`config.mk`:
```
export PLATFORM = asap7
export DESIGN_NAME = data_mem_ctrl
export DESIGN_NICKNAME = d
export VERILOG_FILES = /design/src/rtl/riscv_mem_pkg.sv /design/src/rtl/mem_lane_align.sv /design/src/rtl/data_mem_ctrl.sv
export SDC_FILE = /design/constraint.sdc
export NUM_CORES = 2
export LEC_CHECK = 0
export BUFFER_PORTS_ARGS = -buffer_cell BUFx2_ASAP7_75t_R
export CAP_MARGIN = 25
export CORE_MARGIN = 2.5
export CORE_UTILIZATION = 35
export CORNER = BC
export DETAILED_ROUTE_END_ITERATION = 10
export GPL_ROUTABILITY_DRIVEN = 0
export SYNTH_ARGS = -nofsm -noshare
export SYNTH_HDL_FRONTEND = slang
export SYNTH_HIERARCHICAL = 1
export SYNTH_MINIMUM_KEEP_SIZE = 0
export SYNTH_SLANG_ARGS = --single-unit
export TNS_END_PERCENT = 10
```
`constraint.sdc`:
```
# times in ps, capacitances in fF
create_clock -name clk -period 840 [get_ports clk]
set_clock_uncertainty 5 [all_clocks]
set_input_delay 42 -clock clk [delete_from_list [all_inputs] [get_ports clk]]
set_output_delay 42 -clock clk [all_outputs]
set_load 5 [all_outputs]
```
`src/rtl/riscv_mem_pkg.sv`:
```
// Shared constants and types for the RV32I data memory path.
// Holds the load/store size codes, byte-enable type and response payload.
package riscv_mem_pkg;

    localparam int unsigned WORD_BYTES = 4;
    localparam int unsigned XLEN       = 32;

    localparam logic [2:0] F3_B  = 3'd0;
    localparam logic [2:0] F3_H  = 3'd1;
    localparam logic [2:0] F3_W  = 3'd2;
    localparam logic [2:0] F3_BU = 3'd4;
    localparam logic [2:0] F3_HU = 3'd5;

    typedef logic [WORD_BYTES-1:0] byte_en_t;

    typedef struct packed {
        logic            err;
        logic [XLEN-1:0] rdata;
    } mem_rsp_t;

endpackage

```
`src/rtl/mem_lane_align.sv`:
```
// Byte-lane steering for RV32I loads and stores: byte enables, write-data
// replication, alignment/size fault detection and load sign/zero extension.
module mem_lane_align
    import riscv_mem_pkg::*;
(
    input  logic            we_i,
    input  logic [2:0]      funct3_i,
    input  logic [1:0]      addr_lo_i,
    input  logic [XLEN-1:0] wdata_i,
    input  logic [XLEN-1:0] rword_i,
    output byte_en_t        be_c_o,
    output logic [XLEN-1:0] wdata_c_o,
    output logic            fault_c_o,
    output logic [XLEN-1:0] rdata_c_o
);

    logic [7:0]  lane_byte;
    logic [15:0] lane_half;

    // Request path: unsigned sizes are load-only, so they fault for stores.
    always_comb begin
        be_c_o    = '0;
        wdata_c_o = wdata_i;
        fault_c_o = 1'b0;
        case (funct3_i)
            F3_B: begin
                be_c_o    = byte_en_t'(4'b0001 << addr_lo_i);
                wdata_c_o = {4{wdata_i[7:0]}};
            end
            F3_H: begin
                be_c_o    = byte_en_t'(4'b0011 << {addr_lo_i[1], 1'b0});
                wdata_c_o = {2{wdata_i[15:0]}};
                fault_c_o = addr_lo_i[0];
            end
            F3_W: begin
                be_c_o    = 4'b1111;
                fault_c_o = (addr_lo_i != 2'd0);
            end
            F3_BU:   fault_c_o = we_i;
            F3_HU:   fault_c_o = we_i | addr_lo_i[0];
            default: fault_c_o = 1'b1;
        endcase
        if (fault_c_o) begin
            be_c_o = '0;
        end
    end

    always_comb begin
        case (addr_lo_i)
            2'd0:    lane_byte = rword_i[7:0];
            2'd1:    lane_byte = rword_i[15:8];
            2'd2:    lane_byte = rword_i[23:16];
            default: lane_byte = rword_i[31:24];
        endcase
        lane_half = addr_lo_i[1] ? rword_i[31:16] : rword_i[15:0];
    end

    always_comb begin
        rdata_c_o = '0;
        case (funct3_i)
            F3_B:    rdata_c_o = {{24{lane_byte[7]}}, lane_byte};
            F3_H:    rdata_c_o = {{16{lane_half[15]}}, lane_half};
            F3_W:    rdata_c_o = rword_i;
            F3_BU:   rdata_c_o = {24'd0, lane_byte};
            F3_HU:   rdata_c_o = {16'd0, lane_half};
            default: rdata_c_o = '0;
        endcase
    end

endmodule

```
`src/rtl/data_mem_ctrl.sv`:
```
// Clocked RV32I data memory with valid/ready request/response handshake,
// byte-lane stores, extended loads and fault reporting.
module data_mem_ctrl
    import riscv_mem_pkg::*;
#(
    parameter int unsigned ADDR_WIDTH   = 9,
    parameter int unsigned DEPTH        = 128,
    parameter int unsigned INIT_PATTERN = 1
) (
    input  logic                  clk,
    input  logic                  rst_n,
    input  logic                  req_valid,
    output logic                  req_ready,
    input  logic                  req_we,
    input  logic [2:0]            req_funct3,
    input  logic [ADDR_WIDTH-1:0] req_addr,
    input  logic [XLEN-1:0]       req_wdata,
    output logic                  rsp_valid,
    input  logic                  rsp_ready,
    output logic [XLEN-1:0]       rsp_rdata,
    output logic                  rsp_err
);

    localparam int unsigned IDX_W  = ADDR_WIDTH - 2;
    localparam int unsigned MEM_AW = (DEPTH > 1) ? $clog2(DEPTH) : 1;

    typedef logic [XLEN-1:0] mem_t [DEPTH];

    function automatic mem_t mem_init();
        mem_t m;
        for (int unsigned i = 0; i < DEPTH; i++) begin
            m[i] = (INIT_PATTERN != 0) ? XLEN'(i) : '0;
        end
        return m;
    endfunction

    // Contents exist from time zero and are deliberately untouched by reset.
    mem_t mem_q = mem_init();

    logic [IDX_W-1:0]  word_idx;
    logic [MEM_AW-1:0] mem_idx;
    logic              range_err;
    logic              fault;
    logic              req_err;
    logic              accept;
    logic              wr_en;
    logic [XLEN-1:0]   raw_word;
    logic [XLEN-1:0]   load_data;
    logic [XLEN-1:0]   wr_data;
    byte_en_t          wr_be;

    logic              rsp_valid_q, rsp_valid_d;
    mem_rsp_t          rsp_q, rsp_d;

    assign word_idx  = req_addr[ADDR_WIDTH-1:2];
    assign mem_idx   = MEM_AW'(word_idx);
    assign range_err = (32'(word_idx) >= DEPTH);
    assign raw_word  = range_err ? '0 : mem_q[mem_idx];

    assign req_ready = !rsp_valid_q || rsp_ready;
    assign accept    = req_valid && req_ready;
    assign req_err   = fault || range_err;
    assign wr_en     = accept && req_we && !req_err;

    mem_lane_align u_align (
        .we_i      (req_we),
        .funct3_i  (req_funct3),
        .addr_lo_i (req_addr[1:0]),
        .wdata_i   (req_wdata),
        .rword_i   (raw_word),
        .be_c_o    (wr_be),
        .wdata_c_o (wr_data),
        .fault_c_o (fault),
        .rdata_c_o (load_data)
    );

    // Stores commit on the accept edge so a following load sees them without bypass.
    always_ff @(posedge clk) begin
        if (wr_en) begin
            for (int b = 0; b < int'(WORD_BYTES); b++) begin
                if (wr_be[b]) begin
                    mem_q[mem_idx][8*b +: 8] <= wr_data[8*b +: 8];
                end
            end
        end
    end

    always_comb begin
        rsp_valid_d = rsp_valid_q;
        rsp_d       = rsp_q;
        if (accept) begin
            rsp_valid_d = 1'b1;
            rsp_d.err   = req_err;
            rsp_d.rdata = (req_err || req_we) ? '0 : load_data;
        end else if (rsp_ready) begin
            rsp_valid_d = 1'b0;
        end
    end

    always_ff @(posedge clk or negedge rst_n) begin
        if (!rst_n) begin
            rsp_valid_q <= 1'b0;
            rsp_q       <= '0;
        end else begin
            rsp_valid_q <= rsp_valid_d;
            rsp_q       <= rsp_d;
        end
    end

    assign rsp_valid = rsp_valid_q;
    assign rsp_rdata = rsp_q.rdata;
    assign rsp_err   = rsp_q.err;

endmodule

```
==> run metrics <==
pre-CTS WS 122 ps; H-Tree Depth 4; total of flip-flops plus latches after synthesis 4130; post-route clock period utilization 0.761; Final setup violation count 0; die outline area 8800 um^2; internal power summed over all cells 0.0120 W; post-route cell area 2760 um^2; area share of the leading cell type in the synthesized netlist 0.433; cell count after synthesis 20400; fraction of layout instances using a drive strength above 1 0.173; highest net fanout along the worst path 92; number of cell rows 328; final net count 18900; worst-margin pin slew 358 ps; Hold Vio Cnt, Final 0; clock latency on the worst-skew pair 127 ps; hold crit path type in2reg; Post-Syn Area per Cell 0.135 um^2; Detailed Routing Iterations Pass 1 5; ranking of synthesized cells by area DFFHQNx1 (43%), AO21x1 (15%), NOR2x1 (13%); die boundary width 93.8 um; port bufs 83; most instantiated library cell after synthesis AO21x1; aggregate global routing overflow 0; clock tree from TritonCTS done; clock buffer count from CTS 204; Peak Freq 1560 MHz; violations in the final reports slew limit; PD cells 5690 nW/um^2; WS Path Type in2reg; top_reg_cell synth DFFHQNx1; Post-CTS Setup Inserts 0; most area-hungry cell type in the Yosys netlist DFFHQNx1; worst-case clock buffer depth 4; part of the power in combinational logic 0.096; WL final 77700 um; Setup TNS Final 0 ps; relative contribution of sequential cells to total power 0.471; fill cell count 34100; status finished with violations; Global Route Usage Sum 0.100; wire length of the first global-routing pass 108000 um; Switching Power 0.00367 W; layout overhead on the synthesized area 0.0841%; cell chosen for the clock root BUFx24; reported leakage power 1710 nW; vias in the first global route 157000; post-detailed-placement cell area 2620 um^2; share of flip-flops with an asynchronous set or reset after synthesis 0.00823; diodes inserted 0; total number of vias 189000; area of the core 7860 um^2; max cap viols 0; headroom to the max-slew limit -0.120; final critical delay including setup and external delays 639 ps; top cell types by occurrence after synthesis AO21x1 (4881), NOR2x1 (4117), DFFHQNx1 (4096); area taken by flip-flops and latches 1210 um^2; sequential-to-total area share from yosys stat 0.438; Max IR drop VDD 2.97 mV; number of nets still failing antenna checks after routing 0; kind of capture point of the worst setup path flip-flop; setup slack of the critical path after layout 201 ps; number of sinks handled by clock tree synthesis 4130; fraction of power spent switching nets 0.234; vias per cell 9.39; count of routing violations after the opening detailed-route iteration 4878; distinct cell type count of the synthesized netlist 43; Core Util, Final 0.351; boundary pin count 84; Req. time, crit path 936 ps; DRC violations left 0; setup repair after global routing missed its margin no; clock network fraction of design power 0.433; mapped cell area 2760 um^2; HPWL after detailed placement 45500 um; final total power 0.0157 W; type of origin of the critical path input pin; chip height 93.8 um; Yosys Warn Count 33; Wirelength per Cell 3.86 um; clock edge transition at the registers on the reported setup and hold paths 18 ps; largest net degree at the start of global routing 128; Max Transition Viols Final 143; worst path arrival time 736 ps; area of the multi-input gates 1320 um^2; initial cell density of the core 0.351
==> sequential cells by signal (all words and copies together), names as in the netlist <==
| name | cells |
|---|---|
| rsp_err | 1 |
| rsp_rdata | 32 |
| mem_q | 4096 |
| rsp_valid | 1 |
==> area by class of cell <==
type	instances	share of cell area
tap	1151	0.0122
sequential	4130	0.437
clock inverter	51	0.00198
clock buffer	321	0.0409
timing repair buffer	676	0.0236
inverter	347	0.00558
multi-input combinational	13400	0.478
tie	34	0.000539
==> power groups by stage <==
stage          logic, W  clock network [W]  registers (W)
2_1_floorplan   0.00114                  0        0.00768
3_3_place_gp    0.00145                  0        0.00769
3_5_place_dp    0.00145                  0        0.00769
4_1_cts         0.00148            0.00681        0.00742
5_1_grt         0.00154            0.00701        0.00740
6_report        0.00150            0.00680        0.00741
==> what timing repair did <==
item,4_1_cts,5_1_grt
resized for setup,0,0
setup endpoints to repair,0,0
endpoints found under the hold margin,1538,0
hold buffers,217,0
==> stage by stage <==
step           std cells  hold WS (ps)
2_1_floorplan      20400          20.1
3_3_place_gp       19500          43.6
3_5_place_dp       19500          43.3
4_1_cts            20100         0.163
5_1_grt            20100          5.37
6_report           20100          10.0
==> worst paths after layout <==
| kind | start | to | slack, ps | cells after the start |
|---|---|---|---|---|
| max | req_addr[3] | rsp_rdata[0] | 201 | 21 |
| min | req_wdata[17] | mem_q[5][17] | 10 | 6 |
| max reg2reg | rsp_valid | mem_q[121][16] | 364 | 10 |
| min reg2reg | mem_q[32][17] | mem_q[32][17] | 44 | 2 |
| max in group asynchronous | rst_n | rsp_rdata[18] | 748 | 10 |
| min in group asynchronous | rst_n | rsp_valid | 38 | 10 |
==> layout by cell type (no fill, tap or decap), types with 130 or more instances in the layout <==
| master | count |
|---|---|
| OR2x2 | 130 |
| BUFx3 | 255 |
| BUFx24 | 222 |
| OAI22x1 | 509 |
| AND2x2 | 535 |
| OA22x2 | 807 |
| NOR2x1 | 4115 |
| OA222x2 | 147 |
| AO21x1 | 4862 |
| OR3x1 | 223 |
| AND3x1 | 179 |
| AND4x1 | 406 |
| DFFHQNx1 | 4096 |
| AO221x1 | 348 |
| INVx1 | 344 |
| BUFx2 | 311 |
| OA211x2 | 435 |
| NAND2x1 | 296 |
==> per-layer routing <==
metal  up-vias  GRT usage  wire [um]
M7           -          0          0
M6           0          0          2
M4         838     0.0275       8980
M5           8     0.0115       1360
M1       67200          -          -
M2      108000      0.244      30600
M3       12900      0.202      36800
==> cells by family after synthesis <==
| logic type | count (synthesis) | synth area share |
|---|---|---|
| AO/OA/AOI/OAI | 7482 | 0.287 |
| AND/OR/NAND/NOR | 5942 | 0.191 |
| other | 1 | 0.0000159 |
| flip-flops | 4130 | 0.438 |
| buffers and inverters | 2825 | 0.0848 |
==> worst max-delay path, cell delays in order <==
cell	delay (ps)
BUFx8	25
INVx11	44
BUFx16f	29
NAND2x2	82
BUFx6f	42
BUFx6f	26
OA22x2	28
AO21x1	17
OA211x2	29
OA22x2	21
AO32x1	25
AOI211x1	13
INVx1	14
OA211x2	25
OR4x1	29
AOI22x1	11
BUFx2	16
AND3x1	16
BUFx2	14
AO21x1	10
BUFx2	14
(Power assumes the default switching activity.)
